[src/rtl/varredura_display_paginas.sv]
// Time-multiplexed anode scanner for an N-digit 7-segment display with two
// alternating pages (placar = page 0, cronometro = page 1).
// Optional feature macro: SCAN_BLANK_EN (anti-ghosting blank at end of each slot).
//
// The tick/digit/page/frame registers hold the scan position that the next
// enabled edge will present. That edge copies the position into the registered
// outputs and advances the counters, which gives the one-cycle load latency
// after reset and lets a disabled scan resume exactly where it stopped.
module varredura_display_paginas #(
  parameter int unsigned            N_DIGITS     = 4,
  parameter int unsigned            SCAN_DIV     = 50000,
  parameter int unsigned            PAGE_FRAMES  = 250,
  parameter logic [N_DIGITS-1:0]    PLACAR_MASK  = {N_DIGITS{1'b1}},
  parameter logic [N_DIGITS-1:0]    CRON_MASK    = N_DIGITS'(4'b0110),
  parameter int unsigned            BLANK_CYCLES = 16
) (
  input  logic                        clock,
  input  logic                        reset_n,
  input  logic                        enable,
  input  logic                        force_page_en,
  input  logic                        force_page,
  output logic [N_DIGITS-1:0]         anodo,
  output logic [$clog2(N_DIGITS)-1:0] digit_sel,
  output logic                        page,
  output logic                        frame_start
);

  localparam int unsigned DW = $clog2(N_DIGITS);
  localparam int unsigned TW = $clog2(SCAN_DIV);
  localparam int unsigned FW = $clog2(PAGE_FRAMES) + 1;
  localparam logic [N_DIGITS-1:0] MSB_ONE = {1'b1, {(N_DIGITS-1){1'b0}}};

  // Reject configurations the scanner cannot represent.
  if (N_DIGITS < 2 || SCAN_DIV < 2 || PAGE_FRAMES < 1 || BLANK_CYCLES >= SCAN_DIV) begin : g_bad_cfg
    $error("varredura_display_paginas: invalid parameter set");
  end

  logic [TW-1:0] tick, tick_nxt;
  logic [DW-1:0] pos_digit, digit_nxt;
  logic          pos_page, page_nxt;
  logic [FW-1:0] frames, frames_nxt;

  logic [N_DIGITS-1:0] anodo_c;
  logic                frame_start_c;
  logic                last_tick;
  logic                last_digit;

  // Scan position advance, page alternation and force sampling at frame boundary.
  always_comb begin
    tick_nxt   = tick;
    digit_nxt  = pos_digit;
    page_nxt   = pos_page;
    frames_nxt = frames;
    last_tick  = (tick == TW'(SCAN_DIV - 1));
    last_digit = (pos_digit == DW'(N_DIGITS - 1));
    if (enable) begin
      if (last_tick) begin
        tick_nxt = '0;
        if (last_digit) begin
          digit_nxt = '0;
          if (force_page_en) begin
            page_nxt   = force_page;
            frames_nxt = '0;
          end else if (frames == FW'(PAGE_FRAMES - 1)) begin
            page_nxt   = ~pos_page;
            frames_nxt = '0;
          end else begin
            frames_nxt = frames + FW'(1);
          end
        end else begin
          digit_nxt = pos_digit + DW'(1);
        end
      end else begin
        tick_nxt = tick + TW'(1);
      end
    end
  end

  // Anode pattern and frame marker for the position about to be presented.
  always_comb begin
    anodo_c       = ~((MSB_ONE >> pos_digit) & (pos_page ? CRON_MASK : PLACAR_MASK));
`ifdef SCAN_BLANK_EN
    if (tick >= TW'(SCAN_DIV - BLANK_CYCLES)) begin
      anodo_c = '1;
    end
`endif
    frame_start_c = (tick == '0) && (pos_digit == '0);
  end

  // Position counters and registered outputs, synchronous active-low reset.
  always_ff @(posedge clock) begin
    if (!reset_n) begin
      tick        <= '0;
      pos_digit   <= '0;
      pos_page    <= 1'b0;
      frames      <= '0;
      anodo       <= '1;
      digit_sel   <= '0;
      page        <= 1'b0;
      frame_start <= 1'b0;
    end else begin
      tick      <= tick_nxt;
      pos_digit <= digit_nxt;
      pos_page  <= page_nxt;
      frames    <= frames_nxt;
      if (enable) begin
        anodo       <= anodo_c;
        digit_sel   <= pos_digit;
        page        <= pos_page;
        frame_start <= frame_start_c;
      end else begin
        anodo       <= '1;
        frame_start <= 1'b0;
      end
    end
  end

endmodule

[config.mk]
export PLATFORM = ihp-sg13g2
export DESIGN_NAME = varredura_display_paginas
export DESIGN_NICKNAME = d
export VERILOG_FILES = /design/src/rtl/varredura_display_paginas.sv
export SDC_FILE = /design/constraint.sdc
export NUM_CORES = 1
export LEC_CHECK = 0
export BUFFER_PORTS_ARGS = -buffer_cell sg13g2_buf_2
export CORE_UTILIZATION = 53
export DETAILED_ROUTE_END_ITERATION = 10
export PLACE_DENSITY = 0.84
export SLEW_MARGIN = 20
export SYNTH_ARGS = -nofsm -noshare
export SYNTH_HDL_FRONTEND = slang
export SYNTH_SLANG_ARGS = --single-unit
[constraint.sdc]
create_clock -name clock -period 1.25 [get_ports clock]
set_input_delay 0.0625 -clock clock [delete_from_list [all_inputs] [get_ports clock]]
set_output_delay 0.0625 -clock clock [all_outputs]
set_load 0.01 [all_outputs]
==> out/results.tsv, run 1 <==
stage	metric	value	unit
grt	initial antenna violation count	0	
grt	largest net degree at the start of global routing	9	
clock_network	clk sinks	36	
yosys	Cell variety after synth	26	
job	max-cap violations	0	
power	cell-internal power	1850	uW
timing	post-layout min period	1.23	ns
clock_network	CTS tree	built	
placed_design	Final HPWL DP	4480	um
floorplan	tap cells	0	
clock_network	CTS Buf Count	9	
route	Metal3 Routed Length	2430	um
setup_path	critical-path maximum fanout	5	
setup_path	Setup crit end kind	register	
yosys	FF+latch count, synth	36	
grt	Total GRT Usage	7.08	%
power	Final Power	2170	uW
yosys	Avg Synthesized Cell Area	16.9	um2
finish	design area	4080	um2
route	routed wl Metal4	246	um
setup_path	crit path DAT	1.32	ns
power	clock power share	25.2	%
yosys	Mapped Cells	195	
yosys	Mapped Area	3290	um2
power	Switching Fraction	15.0	%
floorplan	Top-Level Pins	13	
timing	Final Hold Fails	0	
floorplan	Die Y	114	um
clock_network	clk root buf	buf_4	
timing	Tcrit/Tclk final	98.1	%
clock_network	clock transition at the registers of the reported paths	0.04	ns
timing	Layout Skew	0.00367	ns
power	Logic pwr share	3.2	%
timing	Setup WS post-layout	0.0242	ns
route	wire per inst	21.3	um
setup_path	Setup crit start kind	register	
floorplan	starting density of the core	55.6	%
clock_network	Max Buffers Root-to-Sink	2	
finish	nets@finish	288	
finish	# diodes	0	
placed_design	GP Congestion	0.436	
yosys	Synth Flop Type	dfrbpq_1	
route	Post-DRT Antenna Nets	0	
power	Seq pwr share	71.6	%
yosys	YS warnings	1	
floorplan	Die Width	114	um
grt	first-pass GRT wire length	9910	um
timing	final setup violation count	0	
route	1st-iter DRT viols	153	
timing	RSZ-0062 raised after global routing	yes	
finish	Area Growth Syn to Fin	23.9	%
yosys	sequential area share after synthesis	53.6	%
clock_network	Skew-Pair Late Insertion Delay	0.22	ns
power	power per cell area	533	nW/um2
route	residual DRC count	0	
placed_design	input/output buffers	12	
placed_design	pre-CTS setup slack	-0.0269	ns
min_path	worst min path class	in2reg	
timing	Worst-Margin Slew	0.256	ns
power	Leakage	0.131	uW
finish	layout cell share with drive strength beyond 1	12.3	%
floorplan	Die Area	12900	um2
power	maximum vdd drop	8.43	mV
timing	final slew viol count	0	
route	final WL	6070	um
clock_network	CTS Hold Bufs	0	
placed_design	Placed Area	3820	um2
route	Pre-antenna DRT Iters	4	
timing	max-fanout violation count	0	
timing	Max Fclk	816	MHz
timing	Max transition margin	89.8	%
run_status	run status	finished clean	
setup_path	Crit Path Class	reg2reg	
grt	grt ovf	0	
setup_path	R2R Setup Slk	0.02	ns
route	vias per std cell	5.75	
floorplan	core area	5910	um2
grt	vias in the first global route	1633	
route	WL Metal2	3390	um
route	vias	1639	
clock_network	H-tree depth	3	
power	P_sw	326	uW
setup_path	CP required	1.35	ns
floorplan	# rows	20	
power groups by stage:
stage                     Sequential, uW  Combinational (uW)  Clock [uW]
after global routing                1550                78.9         604
after detailed placement            1570                66.0           0
after floorplan                     1570                39.7           0
after global placement              1570                63.7           0
final                               1560                70.1         547
after CTS                           1550                66.2         558
cell usage after synthesis (2+ instances only):
cell	number	area, um2
a21oi_1	15	136
and2_1	2	18.1
and3_1	2	25.4
and4_1	2	29.0
buf_1	5	36.3
buf_4	2	29.0
dfrbpq_1	36	1760
inv_1	4	21.8
nand2_1	21	152
nand2b_1	7	63.5
nand3_1	7	63.5
nand3b_1	2	25.4
nand4_1	8	87.1
nor2_1	25	181
nor3_1	11	99.8
nor4_1	6	65.3
o21ai_1	10	90.7
or2_1	4	36.3
or3_1	2	25.4
or4_1	2	29.0
xnor2_1	10	145
xor2_1	8	116
final timing paths:
path,startpoint,cells after the start,endpoint
min,reset_n,2,tick[10]$_SDFFE_PN0P_
max,tick[2]$_SDFFE_PN0P_,6,pos_page$_SDFFE_PN0P_
min reg2reg,digit_sel[1]$_SDFFE_PN0P_,2,digit_sel[1]$_SDFFE_PN0P_
max reg2reg,tick[2]$_SDFFE_PN0P_,6,pos_page$_SDFFE_PN0P_
cells in the final DEF (no fill, tap or decap), drive strengths merged:
master,Yosys,layout
or4,2,2
or2,4,4
or3,2,2
o21ai,10,10
and2,2,2
nand2,21,21
nand3b,2,2
tiehi,1,36
xnor2,10,10
nor3,11,11
nand3,7,7
dfrbpq,36,36
and4,2,2
nor2b,1,1
nand4,8,8
inv,4,8
a22oi,1,1
a21oi,15,15
nor4,7,7
nand2b,7,7
nor2,25,25
buf,7,58
xor2,8,8
and3,2,2
kinds of logic (layout without fill, tap and decap cells):
group / after synthesis / count (layout) / share of synthesized area (%)
simple gates: 103 / 103 / 28.4
buf+inv: 11 / 66 / 2.65
compound gates: 26 / 26 / 7.22
other cells: 1 / 36 / 0.221
xor+xnor: 18 / 18 / 7.94
flops: 36 / 36 / 53.6
repair_timing:
| action | CTS | global route |
|---|---|---|
| setup buffers | 0 | 5 |
| pin swaps | 2 | 14 |
| endpoints found under the setup margin | 5 | 19 |
| gates resized for setup | 3 | 9 |
cell type report:
class / instances / area, um2
fill: 289 / 1840
sequential: 36 / 1770
multi-input combinational: 147 / 1460
timing repair buffer: 49 / 410
tie: 36 / 261
clock buffer: 9 / 131
clock inverter: 4 / 21.8
inverter: 4 / 21.8
worst max-delay path, stage by stage (launching register included):
cell,delay (ns)
dfrbpq_2,0.21
and4_1,0.19
nand4_1,0.20
or2_2,0.23
buf_2,0.11
o21ai_1,0.10
a21oi_1,0.08
state kept, by name, indices dropped and copies added, names as in the netlist:
signal,flops
page,1
digit_sel,2
frame_start,1
anodo,4
tick,16
pos_page,1
frames,9
pos_digit,2
per-stage QoR:
stage / util [%] / cells / hold WS (ns) / TNS, ns
after floorplan: - / 230 / 0.212 / 0
after global placement: 64.6 / 267 / 0.292 / 0
after detailed placement: 64.6 / 267 / 0.293 / -0.0269
after CTS: 67.7 / 280 / 0.0575 / 0
after global routing: 68.9 / 285 / 0.0502 / -0.421
final: 68.9 / 285 / 0.0607 / 0
layer usage:
metal	GRT usage (%)	part of all wire (%)	vias up
Metal5	0	0.12	-
Metal4	0.113	4.1	2
Metal3	9.99	40	55
Metal2	19.4	56	741
Metal1	-	-	841
(Power assumes the default switching activity.)
==> run 2: changes to the inputs <==
--- a/config.mk
+++ b/config.mk
@@ -6,9 +6,9 @@
 export NUM_CORES = 1
 export LEC_CHECK = 0
 export BUFFER_PORTS_ARGS = -buffer_cell sg13g2_buf_2
-export CORE_UTILIZATION = 53
+export CORE_UTILIZATION = 46
 export DETAILED_ROUTE_END_ITERATION = 10
-export PLACE_DENSITY = 0.84
+export PLACE_DENSITY = 0.75
 export SLEW_MARGIN = 20
 export SYNTH_ARGS = -nofsm -noshare
 export SYNTH_HDL_FRONTEND = slang
==> out/results.tsv, run 2 (synthesized netlist as in run 1, its figures left out) <==
stage	metric	value	unit	change
setup_path	WP buf/inv	2		+1
placed_design	Final HPWL DP	4010	um	-10%
finish	nets@finish	291		+1.0%
setup_path	critical path's slowest cell	or2_2		
power	Final Power	2160	uW	-0.69%
setup_path	Crit Path Class	reg2reg		
grt	grt ovf	0		unchanged
timing	RSZ-0062 raised after global routing	yes		
finish	most common cell after layout, fill and taps aside	tiehi		
finish	max FFs per register	16		unchanged
grt	Total GRT Usage	5.58	%	-1.5 points
finish	fin util	59.0	%	-9.9 points
finish	commonest cells after routing, fill and taps aside	tiehi, dfrbpq_1, buf_1		
route	final WL	5350	um	-12%
timing	Worst-Margin Slew	0.218	ns	-0.0375 ns
timing	max-fanout violation count	0		unchanged
finish	largest register by flop count	tick		
setup_path	Crit path max-delay family	simple AND/OR/NAND/NOR gates		
floorplan	tap cells	0		unchanged
timing	final setup TNS	0	ns	unchanged
floorplan	Die Area	14300	um2	+10%
timing	Final Hold Fails	0		unchanged
floorplan	Die Width	120	um	+5.1%
floorplan	Top-Level Pins	13		unchanged
setup_path	Setup crit start kind	register		
timing	Layout Skew	0.00395	ns	+0.000284 ns
placed_design	input/output buffers	12		unchanged
min_path	worst min path class	in2reg		
timing	Max transition margin	91.3	%	+1.5 points
power	power per cell area	524	nW/um2	-1.8%
power	maximum vdd drop	3.66	mV	-57%
run_status	run status	finished clean		
clock_network	CTS Buf Count	9		unchanged
timing	Tcrit/Tclk final	96.4	%	-1.7 points
setup_path	CP required	1.35	ns	about the same
floorplan	Die Y	120	um	+5.1%
timing	Max Fclk	830	MHz	+1.7%
placed_design	GP Congestion	0.447		+2.6%
grt	first-pass GRT wire length	8790	um	-11%
route	vias	1570		-4.2%
setup_path	Setup crit end kind	register		
clock_network	CTS tree	built		
floorplan	core area	6990	um2	+18%
clock_network	H-tree depth	3		unchanged
setup_path	crit path DAT	1.30	ns	-0.02 ns
setup_path	delay of the slowest critical-path stage	0.20	ns	-0.03 ns
finish	layout cell share with drive strength beyond 1	12.8	%	+0.57 points
clock_network	clock transition at the registers of the reported paths	0.04	ns	about the same
setup_path	critical-path maximum fanout	7		+2
job	max-cap violations	0		unchanged
route	wire per inst	18.6	um	-13%
floorplan	# rows	22		+10%
route	vias per std cell	5.45		-5.2%
power	Leakage	0.195	uW	+49%
finish	design area	4120	um2	+1.1%
finish	Filler cells	378		+31%
grt	largest net degree at the start of global routing	9		unchanged
route	Pre-antenna DRT Iters	4		unchanged
timing	final setup violation count	0		unchanged
clock_network	clk sinks	36		unchanged
timing	post-layout min period	1.20	ns	-0.0209 ns
finish	# diodes	0		unchanged
route	residual DRC count	0		unchanged
clock_network	CTS Hold Bufs	0		unchanged
placed_design	Placed Area	3830	um2	+0.24%
clock_network	Skew-Pair Late Insertion Delay	0.22	ns	about the same
route	1st-iter DRT viols	58		-62%
clock_network	Max Buffers Root-to-Sink	2		unchanged
placed_design	placed instance count	268		+0.37%
floorplan	starting density of the core	47.1	%	-8.5 points
timing	final slew viol count	0		unchanged
setup_path	worst-path cell chain	and4_1 > nand4_1 > buf_2 > or2_2 > buf_8 > or3_1 > a21oi_1		
clock_network	clk root buf	buf_4		
finish	Top Registers	tick: 16 flops, frames: 9 flops, anodo: 4 flops		
route	Post-DRT Antenna Nets	0		unchanged
finish	Finished Layout Cells	288		+1.1%
grt	vias in the first global route	1526		-6.6%
grt	initial antenna violation count	0		unchanged
finish	Area Growth Syn to Fin	25.3	%	
run 2: area by class of cell:
class	instances	area [um2]	share of cell area, %
Clock buffer	9	131	3.17
Clock inverter	4	21.8	0.528
Inverter	4	21.8	0.528
Multi-Input combinational cell	147	1480	35.8
Sequential cell	36	1770	42.9
Tie cell	36	261	6.34
Timing Repair Buffer	52	441	10.7
run 2: per-stage QoR:
| step | setup slack [ns] | hold slack (ns) |
|---|---|---|
| 5_1_grt | -0.0132 | 0.0417 |
| 2_1_floorplan | 0.00898 | 0.212 |
| 3_5_place_dp | -0.00638 | 0.287 |
| 3_3_place_gp | 0.0174 | 0.285 |
| 4_1_cts | 0.00483 | 0.0463 |
| 6_report | 0.0451 | 0.0521 |
run 2: layer usage:
layer | wire (um) | GRT usage [%] | vias up
Metal4 | 101 | 0 | 2
Metal3 | 2150 | 8.13 | 33
Metal1 | - | - | 851
Metal2 | 3100 | 15.0 | 684
Metal5 | 1 | 0 | -
run 2: worst reg2reg max path: stages, from the launching register on:
cell and delay, ns:
dfrbpq_2 0.19, and4_1 0.17, nand4_1 0.11, buf_2 0.12
or2_2 0.20, buf_8 0.11, or3_1 0.12, a21oi_1 0.06
run 2: final timing paths:
| kind | start | to | slack [ns] | cells after the start |
|---|---|---|---|---|
| hold reg to reg | page$_SDFFE_PN0P_ | page$_SDFFE_PN0P_ | 0.31 | 2 |
| setup / recovery | tick[2]$_SDFFE_PN0P_ | frames[0]$_SDFFE_PN0P_ | 0.05 | 7 |
| setup reg to reg | tick[2]$_SDFFE_PN0P_ | frames[0]$_SDFFE_PN0P_ | 0.05 | 7 |
| hold / removal | reset_n | tick[10]$_SDFFE_PN0P_ | 0.05 | 2 |
run 2: timing repair:
| action | in CTS | in global routing |
|---|---|---|
| endpoints found under the setup margin | 8 | 16 |
| gates resized for setup | 1 | 12 |
| setup buffers | 2 | 5 |
| pin swaps | 1 | 13 |
run 2: power by group:
part / total, uW / switching [uW] / internal, uW
combinational: 66.8 / 44.9 / 21.8
clock: 535 / 262 / 273
sequential: 1560 / 2.87 / 1550
total: 2160 / 310 / 1850
==> run 3: changes to the inputs <==
--- a/config.mk
+++ b/config.mk
@@ -5,10 +5,11 @@
 export SDC_FILE = /design/constraint.sdc
 export NUM_CORES = 1
 export LEC_CHECK = 0
-export BUFFER_PORTS_ARGS = -buffer_cell sg13g2_buf_2
 export CORE_UTILIZATION = 46
 export DETAILED_ROUTE_END_ITERATION = 10
-export PLACE_DENSITY = 0.75
+export DONT_BUFFER_PORTS = 1
+export PLACE_DENSITY = 0.73
+export RECOVER_POWER = 50
 export SLEW_MARGIN = 20
 export SYNTH_ARGS = -nofsm -noshare
 export SYNTH_HDL_FRONTEND = slang
==> out/results.tsv, run 3 (synthesized netlist as in run 1, its figures left out) <==
stage	metric	value	unit	change
setup_path	R2R Setup Slk	0.04	ns	about the same
timing	Max transition margin	92.2	%	+0.92 points
finish	largest register by flop count	tick		
clock_network	clk root buf	buf_4		
placed_design	pre-CTS setup slack	-0.00140	ns	+0.00498 ns
clock_network	Max Buffers Root-to-Sink	2		unchanged
power	Leakage	0.197	uW	+0.93%
route	vias per std cell	5.42		-0.50%
floorplan	Die Y	120	um	unchanged
finish	Top Registers	tick: 16 flops, frames: 9 flops, anodo: 4 flops		
floorplan	Top-Level Pins	13		unchanged
timing	final setup violation count	0		unchanged
grt	largest net degree at the start of global routing	13		+4
run_status	run status	finished clean		
power	Logic pwr share	2.7	%	-0.4 points
setup_path	Crit Path Class	reg2reg		
power	power per cell area	544	nW/um2	+3.8%
setup_path	Setup crit start kind	register		
route	residual DRC count	0		unchanged
min_path	worst min path class	in2reg		
clock_network	H-tree depth	3		unchanged
setup_path	Crit path max-delay family	simple AND/OR/NAND/NOR gates		
setup_path	CP required	1.34	ns	about the same
timing	Final Hold Fails	0		unchanged
clock_network	clock transition at the registers of the reported paths	0.04	ns	about the same
timing	Worst-Margin Slew	0.195	ns	-0.0231 ns
timing	max-fanout violation count	0		unchanged
setup_path	Setup crit end kind	register		
route	Post-DRT Antenna Nets	0		unchanged
floorplan	# rows	22		unchanged
job	max-cap violations	0		unchanged
power	Final Power	2150	uW	-0.23%
setup_path	critical path depth	6		-1
timing	final slew viol count	0		unchanged
route	Pre-antenna DRT Iters	4		unchanged
clock_network	CTS Buf Count	9		unchanged
power	maximum vdd drop	3.86	mV	+5.5%
power	cell-internal power	1850	uW	about the same
floorplan	core area	6990	um2	unchanged
floorplan	starting density of the core	47.1	%	unchanged
route	final WL	5320	um	-0.54%
setup_path	Worst R2R End	frames[0]$_SDFFE_PN0P_		
finish	max FFs per register	16		unchanged
setup_path	R2R cell count	6		-1
power	Seq pwr share	72.4	%	+0.3 points
timing	Max Fclk	829	MHz	-0.14%
placed_design	placed instance count	253		-5.6%
setup_path	critical-path maximum fanout	7		unchanged
power	clock power share	24.9	%	about the same
placed_design	input/output buffers	0		-12
route	1st-iter DRT viols	48		-17%
clock_network	CTS tree	built		
timing	Layout Skew	0.00618	ns	+0.00223 ns
finish	Area Growth Syn to Fin	20.4	%	
grt	vias in the first global route	1435		-6.0%
timing	post-layout min period	1.21	ns	+0.00167 ns
setup_path	critical path's slowest cell	or2_2		
floorplan	tap cells	0		unchanged
setup_path	CP startpoint	tick[0]$_SDFFE_PN0P_		
setup_path	Critical path destination	frames[0]$_SDFFE_PN0P_		
finish	nets@finish	274		-5.8%
power	Switching Fraction	14.2	%	-0.17 points
finish	commonest cells after routing, fill and taps aside	tiehi, dfrbpq_1, buf_1		
power	P_sw	306	uW	-1.4%
finish	most common cell after layout, fill and taps aside	tiehi		
setup_path	R2R Path Start	tick[0]$_SDFFE_PN0P_		
floorplan	Die Area	14300	um2	unchanged
setup_path	worst-path cell chain	and4_1 > nand4_1 > or2_2 > buf_1 > or3_1 > a21oi_1		
floorplan	Die Width	120	um	unchanged
route	wire per inst	19.6	um	+5.7%
finish	layout cell share with drive strength beyond 1	7.38	%	-5.5 points
placed_design	Final HPWL DP	3920	um	-2.5%
clock_network	Skew-Pair Late Insertion Delay	0.22	ns	about the same
finish	# diodes	0		unchanged
timing	RSZ-0062 raised after global routing	yes		
timing	Tcrit/Tclk final	96.5	%	+0.13 points
timing	final setup TNS	0	ns	unchanged
placed_design	GP Congestion	0.442		-0.99%
grt	grt ovf	0		unchanged
timing	Setup WS post-layout	0.0434	ns	-0.00167 ns
finish	Finished Layout Cells	271		-5.9%
grt	initial antenna violation count	0		unchanged
setup_path	delay of the slowest critical-path stage	0.23	ns	+0.03 ns
setup_path	crit path DAT	1.29	ns	about the same
grt	first-pass GRT wire length	8400	um	-4.4%
setup_path	WP buf/inv	1		-1
clock_network	clk sinks	36		unchanged
grt	Total GRT Usage	5.29	%	-0.29 points
route	vias	1470		-6.4%
[run 3: layout make-up]
type	count	area, um2
fillers	419	3030
clock inverters	4	21.8
repair buffers	35	292
clock buffers	9	131
multi-input cells	147	1460
flip-flops and latches	36	1770
inverters	4	21.8
tie cells	36	261
[run 3: routing by layer]
metal	track usage [%]	wire (um)	vias to the layer above
Metal2	13.6	2910	640
Metal4	0	78	0
Metal1	-	-	816
Metal3	8.18	2330	14
Metal5	0	0	-
[run 3: worst min path at each step]
stage | from | end | slack, ns | cells after the start
detailed placement | enable | anodo[1]$_SDFF_PN1_ | 0.15 | 1
finish | force_page_en | frames[0]$_SDFFE_PN0P_ | 0.006 | 2
floorplan | force_page_en | frames[3]$_SDFFE_PN0P_ | 0.21 | 3
CTS | enable | anodo[2]$_SDFF_PN1_ | 0.0004 | 2
global placement | reset_n | tick[10]$_SDFFE_PN0P_ | 0.15 | 1
global route | enable | anodo[2]$_SDFF_PN1_ | 0.0004 | 2
[run 3: worst register-to-register path, stage delays in order, from the launching register on]
cell and delay (ns):
dfrbpq_2 0.19, and4_1 0.17, nand4_1 0.20, or2_2 0.23, buf_1 0.09, or3_1 0.13, a21oi_1 0.07
[run 3: what timing repair did]
item,in CTS,in global routing
endpoints found under the setup margin,2,16
hold buffers,3,0
pin swaps,1,9
hold endpoints to repair,11,0
setup buffers,0,1
resized for setup,0,9
[run 3: metrics by stage]
| stage | hold slack (ns) | utilization (%) | area [um2] |
|---|---|---|---|
| finish | 0.00554 | 56.7 | 3960 |
| global route | 0.000432 | 56.7 | 3960 |
| CTS | 0.000353 | 55.8 | 3900 |
| detailed placement | 0.154 | 53.0 | 3700 |
| global placement | 0.154 | 53.0 | 3700 |
| floorplan | 0.212 | - | 3540 |
[run 3: power by group through the flow]
| stage | combinational [uW] | sequential (uW) | clock [uW] |
|---|---|---|---|
| 2_1_floorplan | 39.7 | 1570 | 0 |
| 3_3_place_gp | 46.2 | 1570 | 0 |
| 3_5_place_dp | 46.4 | 1570 | 0 |
| 4_1_cts | 56.5 | 1550 | 555 |
| 5_1_grt | 67.2 | 1560 | 601 |
| 6_report | 59.0 | 1560 | 536 |
